**config.mk**
```make
export PLATFORM = asap7
export DESIGN_NAME = seq_divider
export DESIGN_NICKNAME = d
export VERILOG_FILES = /design/src/rtl/seq_divider_pkg.sv /design/src/rtl/seq_divider_step.sv /design/src/rtl/seq_divider.sv
export SDC_FILE = /design/constraint.sdc
export NUM_CORES = 1
export LEC_CHECK = 0
export BUFFER_PORTS_ARGS = -buffer_cell BUFx2_ASAP7_75t_R
export CORE_UTILIZATION = 40
export CORNER = BC
export CTS_BUF_LIST = BUFx8_ASAP7_75t_R BUFx16f_ASAP7_75t_R
export DETAILED_ROUTE_END_ITERATION = 16
export SLEW_MARGIN = 20
export SYNTH_ARGS = -nofsm -noshare
export SYNTH_HDL_FRONTEND = slang
export SYNTH_SLANG_ARGS = --single-unit
```
**constraint.sdc**
```tcl
# times in ps, capacitances in fF
create_clock -name clk -period 650 [get_ports clk]
set_input_delay 130 -clock clk [delete_from_list [all_inputs] [get_ports clk]]
set_output_delay 130 -clock clk [all_outputs]
set_load 2 [all_outputs]
```
**src/rtl/seq_divider_pkg.sv**
```systemverilog
// Shared definitions for the iterative divider: FSM states, default width
// and the fixed results returned for divide-by-zero and signed overflow.
package seq_divider_pkg;

  localparam int unsigned DIV_WIDTH     = 32;
  localparam int unsigned DIV_MAX_WIDTH = 64;

  typedef enum logic [1:0] {
    IDLE = 2'd0,
    BUSY = 2'd1,
    DONE = 2'd2
  } div_state_e;

  // Quotient returned for a zero divisor: all ones at the operand width.
  function automatic logic [DIV_MAX_WIDTH-1:0] div0_quo(input int unsigned w);
    return (64'd1 << w) - 64'd1;
  endfunction

  // Quotient returned for most-negative / -1: the most-negative value.
  function automatic logic [DIV_MAX_WIDTH-1:0] ovf_quo(input int unsigned w);
    return 64'd1 << (w - 1);
  endfunction

  // Remainder returned for most-negative / -1.
  localparam logic [DIV_MAX_WIDTH-1:0] OVF_REM = '0;

endpackage

```
**src/rtl/seq_divider_step.sv**
```systemverilog
// One restoring division iteration on unsigned magnitudes; purely combinational.
module div_step
  import seq_divider_pkg::*;
#(
  parameter int unsigned WIDTH = DIV_WIDTH
) (
  input  logic [WIDTH-1:0] rem,
  input  logic [WIDTH-1:0] quo,
  input  logic [WIDTH-1:0] divisor,
  output logic [WIDTH-1:0] rem_next,
  output logic [WIDTH-1:0] quo_next
);

  // Partial remainder after the shift needs one extra bit before the compare.
  logic [WIDTH:0] rem_sh;
  logic [WIDTH:0] diff;

  // Shift {rem, quo} left, then subtract the divisor when it fits.
  always_comb begin
    rem_sh = {rem, quo[WIDTH-1]};
    diff   = rem_sh - {1'b0, divisor};
    if (rem_sh >= {1'b0, divisor}) begin
      rem_next = diff[WIDTH-1:0];
      quo_next = {quo[WIDTH-2:0], 1'b1};
    end else begin
      rem_next = rem_sh[WIDTH-1:0];
      quo_next = {quo[WIDTH-2:0], 1'b0};
    end
  end

endmodule

```
**src/rtl/seq_divider.sv**
```systemverilog
// Iterative radix-2 restoring divider: accepts dividend/divisor when both
// valids are high, returns {quotient, remainder} WIDTH+1 cycles later.
module seq_divider
  import seq_divider_pkg::*;
#(
  parameter int unsigned WIDTH  = DIV_WIDTH,
  parameter bit          SIGNED = 1'b1
) (
  input  logic                 clk,
  input  logic                 rst_n,
  input  logic                 s_axis_dividend_tvalid,
  input  logic [WIDTH-1:0]     s_axis_dividend_tdata,
  input  logic                 s_axis_divisor_tvalid,
  input  logic [WIDTH-1:0]     s_axis_divisor_tdata,
  output logic                 m_axis_dout_tvalid,
  output logic [2*WIDTH-1:0]   m_axis_dout_tdata
);

  localparam int unsigned      CW     = $clog2(WIDTH);
  localparam logic [CW-1:0]    LAST   = CW'(WIDTH - 1);
  localparam logic [WIDTH-1:0] DIV0_Q = WIDTH'(div0_quo(WIDTH));
  localparam logic [WIDTH-1:0] OVF_Q  = WIDTH'(ovf_quo(WIDTH));
  localparam logic [WIDTH-1:0] OVF_R  = WIDTH'(OVF_REM);
  localparam logic [WIDTH-1:0] MIN_S  = WIDTH'(ovf_quo(WIDTH));

  div_state_e state, state_nx;

  logic             accept;
  logic             last_step;
  logic [CW-1:0]    cnt;

  logic [WIDTH-1:0] rem_q, quo_q, dvs_q, a_raw_q;
  logic             q_neg_q, r_neg_q, div0_q, ovf_q;

  logic [WIDTH-1:0] rem_nx, quo_nx;
  logic [WIDTH-1:0] a_mag, b_mag;
  logic             a_neg, b_neg;
  logic             is_div0, is_ovf;
  logic [WIDTH-1:0] q_res, r_res;

  logic [2*WIDTH-1:0] dout_q;
  logic               dout_vld_q;

  div_step #(
    .WIDTH(WIDTH)
  ) u_step (
    .rem      (rem_q),
    .quo      (quo_q),
    .divisor  (dvs_q),
    .rem_next (rem_nx),
    .quo_next (quo_nx)
  );

  // State register.
  always_ff @(posedge clk or negedge rst_n) begin
    if (!rst_n) state <= IDLE;
    else        state <= state_nx;
  end

  // Next state, accept strobe and final-iteration strobe.
  always_comb begin
    state_nx  = state;
    accept    = 1'b0;
    last_step = 1'b0;
    case (state)
      IDLE: begin
        if (s_axis_dividend_tvalid && s_axis_divisor_tvalid) begin
          accept   = 1'b1;
          state_nx = BUSY;
        end
      end
      BUSY: begin
        if (cnt == LAST) begin
          last_step = 1'b1;
          state_nx  = DONE;
        end
      end
      DONE:    state_nx = IDLE;
      default: state_nx = IDLE;
    endcase
  end

  // Operand magnitudes, signs and special-case detection at the accept edge.
  always_comb begin
    a_neg   = SIGNED && s_axis_dividend_tdata[WIDTH-1];
    b_neg   = SIGNED && s_axis_divisor_tdata[WIDTH-1];
    a_mag   = a_neg ? -s_axis_dividend_tdata : s_axis_dividend_tdata;
    b_mag   = b_neg ? -s_axis_divisor_tdata  : s_axis_divisor_tdata;
    is_div0 = (s_axis_divisor_tdata == '0);
    is_ovf  = SIGNED && (s_axis_dividend_tdata == MIN_S) &&
              (s_axis_divisor_tdata == '1);
  end

  // Sign-corrected result of the last iteration, with special cases overriding.
  always_comb begin
    q_res = q_neg_q ? -quo_nx : quo_nx;
    r_res = r_neg_q ? -rem_nx : rem_nx;
    if (div0_q) begin
      q_res = DIV0_Q;
      r_res = a_raw_q;
    end else if (ovf_q) begin
      q_res = OVF_Q;
      r_res = OVF_R;
    end
  end

  // Operand capture, iteration registers, counter and output register.
  always_ff @(posedge clk or negedge rst_n) begin
    if (!rst_n) begin
      cnt        <= '0;
      rem_q      <= '0;
      quo_q      <= '0;
      dvs_q      <= '0;
      a_raw_q    <= '0;
      q_neg_q    <= 1'b0;
      r_neg_q    <= 1'b0;
      div0_q     <= 1'b0;
      ovf_q      <= 1'b0;
      dout_q     <= '0;
      dout_vld_q <= 1'b0;
    end else begin
      dout_vld_q <= 1'b0;
      if (accept) begin
        cnt     <= '0;
        rem_q   <= '0;
        quo_q   <= a_mag;
        dvs_q   <= b_mag;
        a_raw_q <= s_axis_dividend_tdata;
        q_neg_q <= a_neg ^ b_neg;
        r_neg_q <= a_neg;
        div0_q  <= is_div0;
        ovf_q   <= is_ovf;
      end else if (state == BUSY) begin
        rem_q <= rem_nx;
        quo_q <= quo_nx;
        cnt   <= last_step ? '0 : cnt + CW'(1);
        if (last_step) begin
          dout_q     <= {q_res, r_res};
          dout_vld_q <= 1'b1;
        end
      end
    end
  end

  assign m_axis_dout_tvalid = dout_vld_q;
  assign m_axis_dout_tdata  = dout_q;

endmodule
```
---- After elaboration in Yosys (flattened, before gate mapping) ----
Cells that the tools add are included.
storage, ports and cells
  flip-flop bits (word level) ............. 204
  bits in latches ......................... 0
  bits in writable memories ............... 0
  ROM bits ................................ 0
  bits of input ports ..................... 68
  output and inout bits ................... 65
  word-level logic and storage cells ...... 61
  memories kept ........................... 0
operators by class
  add/subtract/negate cells ............... 6
  multipliers ............................. 0
  divide/modulo/power cells ............... 0
  magnitude comparators ................... 1
  equality and inequality tests ........... 6
  shifts and indexed selects .............. 0
  multiplexer cells ....................... 27
  bitwise gates (word level) .............. 2
  reduce and logical (&&, ||, !) cells .... 7
operators with widths
  cell                                           number
  2-to-1 mux 32 bit                              13
  negator 32 bit                                 4
  == test 32 bit, second input constant          2
  greater-or-equal comparator 33 x 32 -> 1 bit   1
  zero test 32 bit                               1
  subtractor 32 bit                              1
  2-to-1 mux 5 bit                               3
  2-to-1 mux 1 bit                               8
  adder 5 x 1 -> 5 bit, second input constant    1
  == test 5 bit, second input constant           1
  2-to-1 mux 2 bit                               2
  != test 2 bit, second input constant           2
  one-hot mux 2 bit (2 select lines)             1
  AND reduction 3 bit                            1
  == test 2 x 1 -> 1 bit, second input constant  1
  logical AND 1 bit                              2
  zero test 2 bit                                1
  AND reduction 2 bit                            1
  nonzero test 2 bit                             1
  inverter 1 bit                                 1
  bitwise XOR 1 bit                              1

---- Depth between registers and ports, before layout ----
Gate-level depths: netlist of run 1.
  depth after elaboration ................. 6
  mapped depth ............................ 17
  mapped depth without buffers ............ 15

---- Hierarchy ----
Synthesis of run 1 repeated with hierarchy kept, for this count alone.
second synthesis, totals
  cell total of the unflattened synthesis .. 1815
  area total of the unflattened synthesis .. 234.957 sq um
modules (own cells, without submodules)
  module       instances  cells each  area each (sq um)  seq. area each (sq um)
  seq_divider  1          1338        184.831            76.953
  div_step     1          477         50.126             0.000

---- Worst setup path before layout of run 1 ----
No wires, ideal clock.
  path kind ............................... in2reg
  start point ............................. in s_axis_divisor_tdata[4]
  end point ............................... reg dvs_q[30]
  setup time .............................. 14.7 ps
  arrival ................................. 528.1 ps
  data required time ...................... 635.3 ps
  setup slack ............................. 107.2 ps
  stages on the path ...................... 13
  buffers on the path ..................... 0
  cell sequence ........................... OR5x1 OR4x1 OR3x1 OR5x1 OR5x1 OR4x1 OR4x1 OR3x1 OR3x1 OR3x1 NAND2x1 XNOR2x1 OA21x2
between the ends
  cells in the longest elaborated chain, start to end .. 2
RTL lines
  item                  RTL line            RTL
  from (decl)           seq_divider.sv:14   input logic [WIDTH-1:0] s_axis_divisor_tdata,
  negator 32 bit        seq_divider.sv:88   b_mag = b_neg ? -s_axis_divisor_tdata : s_axis_divisor_tdata;
  2-to-1 mux 32 bit     seq_divider.sv:88
  to (signal assigned)  seq_divider.sv:127  dvs_q <= b_mag;
  to (decl)             seq_divider.sv:32   logic [WIDTH-1:0] rem_q, quo_q, dvs_q, a_raw_q;
No other way between the ends.
A chain may end at the register's enable or synchronous reset.

---- Worst setup path after layout of run 1 ----
  start point ............................. reg dvs_q[14]
  end point ............................... reg dout_q[20], in the netlist m_axis_dout_tdata[20]
between the ends
  cells in the longest elaborated chain, start to end .. 6
  elaborated cells between the ends (all ways) .. 7
  those cells by class .................... 2 x add/sub; 1 x order compare; 4 x mux
RTL lines
  item                                                                                      RTL line                                        RTL
  subtractor 32 bit / greater-or-equal comparator 33 x 32 -> 1 bit (equally long branches)  seq_divider_step.sv:21, seq_divider_step.sv:22
  2-to-1 mux 32 bit (*)                                                                     seq_divider_step.sv:22                          if (rem_sh >= {1'b0, divisor}) begin
  negator 32 bit                                                                            seq_divider.sv:97                               r_res = r_neg_q ? -rem_nx : rem_nx;
  2-to-1 mux 32 bit (*)                                                                     seq_divider.sv:97
  2-to-1 mux 32 bit (*)                                                                     seq_divider.sv:101                              end else if (ovf_q) begin
  2-to-1 mux 32 bit (*)                                                                     seq_divider.sv:98                               if (div0_q) begin
  to (signal assigned)                                                                      seq_divider.sv:138                              dout_q <= {q_res, r_res};
  to (decl)                                                                                 seq_divider.sv:41                               logic [2*WIDTH-1:0] dout_q;
Every way passes the cells marked *; elsewhere a longest branch is shown, timed or not.

==> results of run 1 <==
worst paths after layout:
| path | end |
|---|---|
| max | m_axis_dout_tdata[20] |
| max in group asynchronous | dvs_q[22] |
| min reg2reg | m_axis_dout_tdata[26] |
| min | m_axis_dout_tdata[26] |
| max reg2reg | m_axis_dout_tdata[20] |
| min in group asynchronous | m_axis_dout_tvalid |
power groups by stage:
stage / clock [µW] / combinational (µW) / sequential, µW
after floorplan: 0 / 2960 / 1010
after global placement: 0 / 3260 / 1140
after detailed placement: 0 / 3280 / 1140
after CTS: 397 / 3280 / 1130
after global routing: 412 / 3420 / 1150
final: 393 / 3300 / 1130
metrics by stage:
step,setup slack (ps),instance area [µm²],utilization [%],total power [µW]
5_1_grt,66.3,261,44.0,4980
6_report,83.7,261,44.0,4820
4_1_cts,91.0,260,44.0,4810
3_3_place_gp,73.9,255,43.1,4400
3_5_place_dp,71.2,255,43.1,4420
2_1_floorplan,107,247,-,3970
worst reg2reg max path, delay by kind of cell, from the launching register on:
family	cells	stage delay [ps]
and+or+nand+nor	5	172
DFF	1	67
xor gates and xnor gates	2	58
buffers and inverters	2	56
AOI/OAI and AO/OA	6	196
layout by cell type (no fill, tap or decap), types with 8 or more instances in the layout:
master / instances
DFFASRHQNx1: 203
TIEHIx1: 203
AO21x1: 155
INVx1: 152
OA21x2: 148
BUFx2: 131
XNOR2x2: 106
AND2x2: 104
NAND2x1: 97
OR3x1: 74
AND3x1: 73
OA211x2: 56
OAI21x1: 55
OR2x2: 52
NOR2x1: 49
AOI21x1: 48
AO32x1: 41
XOR2x2: 37
AND4x1: 34
AO221x1: 25
OAI22x1: 22
OR4x1: 20
AO22x1: 18
AND5x1: 16
AOI22x1: 15
BUFx16f: 13
MAJx2: 11
AOI211x1: 11
OR5x1: 10
NOR3x1: 9
NAND3x1: 8
BUFx3: 8
sequential cells by signal, indices dropped and copies added, names as in the netlist:
name,count
cnt,5
m_axis_dout_tvalid,1
m_axis_dout_tdata,64
quo_q,32
div0_q,1
state,2
rem_q,32
q_neg_q,1
ovf_q,1
a_raw_q,32
dvs_q,32
synth_stat cells, drive strengths merged, types with 9 or more instances:
| cell | n |
|---|---|
| AND4 | 34 |
| NAND3 | 9 |
| AO32 | 41 |
| BUF | 113 |
| MAJ | 11 |
| OR4 | 20 |
| AND3 | 74 |
| OA211 | 56 |
| AND5 | 16 |
| OR5 | 10 |
| INV | 153 |
| OA21 | 148 |
| XNOR2 | 107 |
| OAI21 | 55 |
| NOR2 | 49 |
| AOI211 | 11 |
| AOI21 | 48 |
| AO22 | 18 |
| NOR3 | 9 |
| AO21 | 155 |
| DFFASRHQN | 203 |
| OR3 | 74 |
| OAI22 | 22 |
| AO221 | 25 |
| XOR2 | 37 |
| NAND2 | 97 |
| AOI22 | 15 |
| AND2 | 104 |
| OR2 | 52 |
metal layers:
layer | up-vias | wire length [µm] | GRT usage, %
M7 | - | 0 | 0
M6 | 0 | 0 | 0
M5 | 4 | 137 | 1.50
M4 | 92 | 512 | 1.85
M3 | 1081 | 2910 | 20.0
M2 | 10600 | 2570 | 26.5
M1 | 6680 | - | -
layout make-up:
cell class / instances / area, µm²
Fill cell: 3055 / 331
Multi-Input combinational cell: 1323 / 146
Sequential cell: 203 / 77.0
Timing Repair Buffer: 145 / 11.3
Tie cell: 203 / 8.88
Inverter: 153 / 6.71
Tap cell: 180 / 5.25
Clock buffer: 17 / 4.72
Clock inverter: 6 / 0.714
kinds of logic after synthesis:
family,count (synthesis)
XOR/XNOR,144
adder cells (fa/ha/maj),12
AO/OA/AOI/OAI,619
other,1
buffers and inverters,266
flip-flops,203
AND/OR/NAND/NOR,548
==> qor.csv, run 1 <==
metric,value,unit
transition time at the pin with the least slew margin,208,ps
leakage power,0.144,µW
placeable core area,592,µm²
routability-driven placement congestion ratio,0.577,
run status,"finished, final reports clean",
number of warnings printed during yosys synthesis,1,
ys flop type,DFFASRHQNx1,
post-synth top area cell,DFFASRHQNx1,
switching pwr,2100,µW
sequential share of power,23.4,%
adder-cell share of the synthesized area,0.692,%
Worst R2R Start,dvs_q[14],
number of top-level pins,133,
Final Hold Viols,0,
Synth area leaders,"DFFASRHQNx1 (32%), XNOR2x2 (7.1%), OA21x2 (6.3%)",
total grt overflow,0,
GRT Overall Usage,10.2,%
horizontal extent of the die,26.4,µm
"area fraction in and, or, nand and nor cells after synthesis",21.3,%
net switching fraction of the power,43.6,%
via count of the first global-routing pass,15900,
DR vias,18500,
Cells after DPL,2206,
clock tree from TritonCTS,built,
relative slew slack,35.0,%
Max Clk Rate,1770,MHz
fraction of registers with async set/reset,100,%
Hold Path Cell Cnt,1,
number of stages on the worst setup path,15,
number of hold-repair buffers added at the cts stage,0,
die span in y,26.4,µm
parity-gate share of the synthesized area counting xor and xnor cells,9.71,%
total negative slack,0,ps
highest net fanout along the worst path,24,
average routed wire per standard cell,2.75,µm
first drt pass iteration count,4,
internal power,2720,µW
element type at the critical path start,register,
"critical path, cell by cell",XNOR2x2 -> AND4x1 -> AND3x1 -> AO32x1 -> AO21x1 -> AOI221x1 -> BUFx6f -> NAND2x1 -> BUFx3 -> AO221x1 -> OR5x1 -> NOR2x1 -> AO21x1 -> XOR2x2 -> AO21x1,
insertion delay to the later sink of the worst-skew pair,65,ps
CTS Sinks,203,
Resize count post-CTS,0,
"Arr. time, crit path",613,ps
Num CTS Buffers,14,
cell with the largest stage delay on the worst path,DFFASRHQNx1,
wire length of the first global-routing pass,9150,µm
maximum clock insertion buffer count,3,
share of the clock period used by the worst path after layout,87.1,%
residual DRC count,0,
max-slew violations,0,
buffers plus inverters on the worst setup path,2,
Clk network pwr share,8.2,%
post-detailed-routing wire length,6130,µm
min cycle time layout,566,ps
critical path data required time,697,ps
Worst Reg-to-Reg Cells,15,
main combinational cell family by area after synthesis,compound AO/OA/AOI/OAI gates,
ratio of cells with drive above 1 in the final layout,34.5,%
kind of cell adding the most delay to the critical path,compound AO/OA/AOI/OAI gates,
power share of the combinational group,68.4,%
Clock transition at path regs,13,ps
fraction of the yosys area taken by sequential cells,32.3,%
worst hold path type,reg -> reg,
unrepaired setup endpoints after global routing,false,
power per cell area,18500,nW/µm²
DPL Wire Length,4660,µm
post-route antenna net violation count,0,
final non-filler cell total,2230,
final setup vio count,0,
startpoint of the most critical hold path,m_axis_dout_tdata[26],
largest net degree at the start of global routing,89,
number of synthesized register bits,203,
H-tree levels,1,
Worst path max stage delay,67,ps
via density per instance,8.28,
area fraction of the dominant cell type after synthesis,32.3,%
area growth from synthesis to final layout,9.53,%
Syn Std Cell Area,238,µm²
maximum vdd drop,4.48,mV
max_cap viols,0,
Final nets,2112,
Fin Clk Skew,6.14,ps
# diodes,0,
number of rows in the core area,90,
CP dominant cell by count,AO21x1,
Root Buffer Master,BUFx8,
fraction of the mapped netlist area in compound gates,29.6,%
mean instance size in the synthesized netlist,0.133,µm²
type of the setup path with the least slack,reg -> reg,
internal reg-to-reg setup slack,84,ps
count of routing violations after the opening detailed-route iteration,444,
Worst setup startpoint,dvs_q[14],
initial core utilization,40.2,%
area of the die,696,µm²
hold slack final,39.1,ps
kind of end point of the critical path,register,
I/O Buffers,132,
distinct cell type count of the synthesized netlist,41,
gate count of the mapped netlist,1793,
number of buffers added for setup after CTS,0,
Note: power is estimated with default switching activity, not from simulation.
==> run 2, diff against run 1 <==
- PLACE_DENSITY: unset -> 0.7
==> run 2 against run 1 <==
Final area rose by 0.30%. Critical endpoint is now m_axis_dout_tdata[21]. Die area unchanged. Largest cell class unchanged. Worst hold slack better by 0.57 ps. Clock-buffer cell count shrank 1. Clock power about the same. Sequential power about the same. Cell count increased by 0.13%. Wire length down 1.6%.
==> qor.csv, run 2 (same netlist as run 1, synthesis figures left out) <==
metric,value,unit,change
H-tree levels,1,,unchanged
area growth from synthesis to final layout,9.86,%,was 9.53%
maximum vdd drop,5.69,mV,was 4.48 mV
highest net fanout along the worst path,25,,was 24
critical path data required time,709,ps,was 697 ps
Resize count post-CTS,0,,unchanged
startpoint of the most critical hold path,m_axis_dout_tdata[6],,was m_axis_dout_tdata[26]
routability-driven placement congestion ratio,0.610,,was 0.577
total length of routed M3 wires,2870,µm,was 2910 µm
area of the die,696,µm²,unchanged
via count of the first global-routing pass,16300,,was 15900
final setup vio count,0,,unchanged
summed area of non-filler cells in the final layout,261,µm²,about the same
Placement Cell Area,255,µm²,about the same
ratio of cells with drive above 1 in the final layout,34.6,%,was 34.5%
wl on M2,2330,µm,was 2570 µm
insertion delay to the later sink of the worst-skew pair,66,ps,was 65 ps
run status,"finished, final reports clean",,unchanged
placeable core area,592,µm²,unchanged
Cells after DPL,2206,,unchanged
DPL Wire Length,4630,µm,was 4660 µm
Worst R2R Start,dvs_q[14],,unchanged
total negative slack,0,ps,unchanged
horizontal extent of the die,26.4,µm,unchanged
"Arr. time, crit path",603,ps,was 613 ps
Worst setup startpoint,dvs_q[14],,unchanged
relative slew slack,33.1,%,was 35.0%
max_cap viols,0,,unchanged
I/O Buffers,132,,unchanged
die span in y,26.4,µm,unchanged
worst hold path type,reg -> reg,,unchanged
fillcell total,2995,,was 3055
largest net degree at the start of global routing,110,,was 89
power per cell area,18500,nW/µm²,about the same
count of routing violations after the opening detailed-route iteration,501,,was 444
number of top-level pins,133,,unchanged
DR vias,18700,,was 18500
average routed wire per standard cell,2.70,µm,was 2.75 µm
kind of end point of the critical path,register,,unchanged
max-slew violations,0,,unchanged
Root Buffer Master,BUFx8,,unchanged
number of flip-flops in the largest register,64,,unchanged
Final Hold Viols,0,,unchanged
Max Clk Rate,1840,MHz,was 1770 MHz
total M4 wirelength after detailed routing,710,µm,was 512 µm
clock tree from TritonCTS,built,,unchanged
residual DRC count,0,,unchanged
first drt pass iteration count,4,,unchanged
number of rows in the core area,90,,unchanged
share of the clock period used by the worst path after layout,83.7,%,was 87.1%
number of buffers added for setup after CTS,0,,unchanged
Clock transition at path regs,15,ps,was 13 ps
"commonest non-fill, non-tap cells in the layout","DFFASRHQNx1 (203), TIEHIx1 (203), AO21x1 (155)",,unchanged
final non-filler cell total,2233,,was 2230
post-detailed-routing wire length,6030,µm,was 6130 µm
Fin Clk Skew,7.84,ps,was 6.14 ps
unrepaired setup endpoints after global routing,false,,unchanged
total grt overflow,0,,unchanged
Num CTS Buffers,14,,unchanged
Hold Path Cell Cnt,1,,unchanged
element type at the critical path start,register,,unchanged
Final nets,2114,,was 2112
number of hold-repair buffers added at the cts stage,0,,unchanged
CTS Sinks,203,,unchanged
CP dominant cell by count,AO21x1,,unchanged
initial core utilization,40.2,%,unchanged
cell with the largest stage delay on the worst path,OR5x1,,was DFFASRHQNx1
GRT Overall Usage,10.1,%,was 10.2%
post-route antenna net violation count,0,,unchanged
wire length of the first global-routing pass,9170,µm,was 9150 µm
Worst Reg-to-Reg Cells,14,,was 15
via density per instance,8.38,,was 8.28
type of the setup path with the least slack,reg -> reg,,unchanged
maximum clock insertion buffer count,3,,unchanged
internal reg-to-reg setup slack,106,ps,was 84 ps
leakage power,0.145,µW,was 0.144 µW
"critical path, cell by cell",XNOR2x2 -> AND4x1 -> AND3x1 -> AO32x1 -> AO21x1 -> AOI221x1 -> BUFx6f -> AO21x1 -> AO221x1 -> OR5x1 -> OR3x1 -> OA21x2 -> OR4x1 -> OA211x2,,was XNOR2x2 -> AND4x1 -> AND3x1 -> AO32x1 -> AO21x1 -> AOI221x1 -> BUFx6f -> NAND2x1 -> BUFx3 -> AO221x1 -> OR5x1 -> NOR2x1 -> AO21x1 -> XOR2x2 -> AO21x1
min cycle time layout,544,ps,was 566 ps
transition time at the pin with the least slew margin,214,ps,was 208 ps
Worst path max stage delay,66,ps,was 67 ps
# diodes,0,,unchanged
## run 2: routing by layer
layer / vias to the layer above / share of wire, % / track usage (%)
M1: 6685 / - / -
M2: 10500 / 39 / 25.8
M3: 1422 / 48 / 19.8
M4: 126 / 12 / 2.40
M5: 0 / 2.0 / 1.42
M6: 0 / 0 / 0
M7: - / 0 / 0
## run 2: worst paths after layout
check / endpoint
worst max register to register: m_axis_dout_tdata[21]
min in group asynchronous: m_axis_dout_tdata[54]
worst max-delay path: m_axis_dout_tdata[21]
worst min-delay path: m_axis_dout_tdata[6]
worst min register to register: m_axis_dout_tdata[6]
max in group asynchronous: dvs_q[20]
## run 2: area by class of cell
type	instances	area (µm²)	share of cell area, %
tap	180	5.25	2.01
sequential	203	77.0	29.4
multi-input combinational	1323	146	55.9
inverter	153	6.71	2.57
tie	203	8.88	3.40
timing repair buffer	147	11.8	4.53
clock buffer	16	4.55	1.74
clock inverter	8	1.08	0.413
## run 2: metrics by stage
stage,setup WS (ps),total power [µW],hold slack (ps),utilization (%)
3_5_place_dp,68.6,4410,40.1,43.1
3_3_place_gp,74.3,4380,40.1,43.1
2_1_floorplan,107,3970,37.2,-
5_1_grt,96.2,4990,41.6,44.2
6_report,106,4830,39.7,44.2
4_1_cts,116,4810,40.2,44.0
## run 2: power by group
part           leakage, µW  switching (µW)  total [µW]  internal [µW]
registers           0.0234             314        1130            813
clock network      0.00505             186         390            203
logic                0.116            1610        3320           1700
## run 2: worst max-delay path: cells and delay by family, from the launching register on
kind                   cells  cell delay, ps
AO/OA/AOI/OAI              7             206
AND/OR/NAND/NOR            5             189
flip-flops                 1              66
XOR/XNOR                   1              31
buffers and inverters      1              31
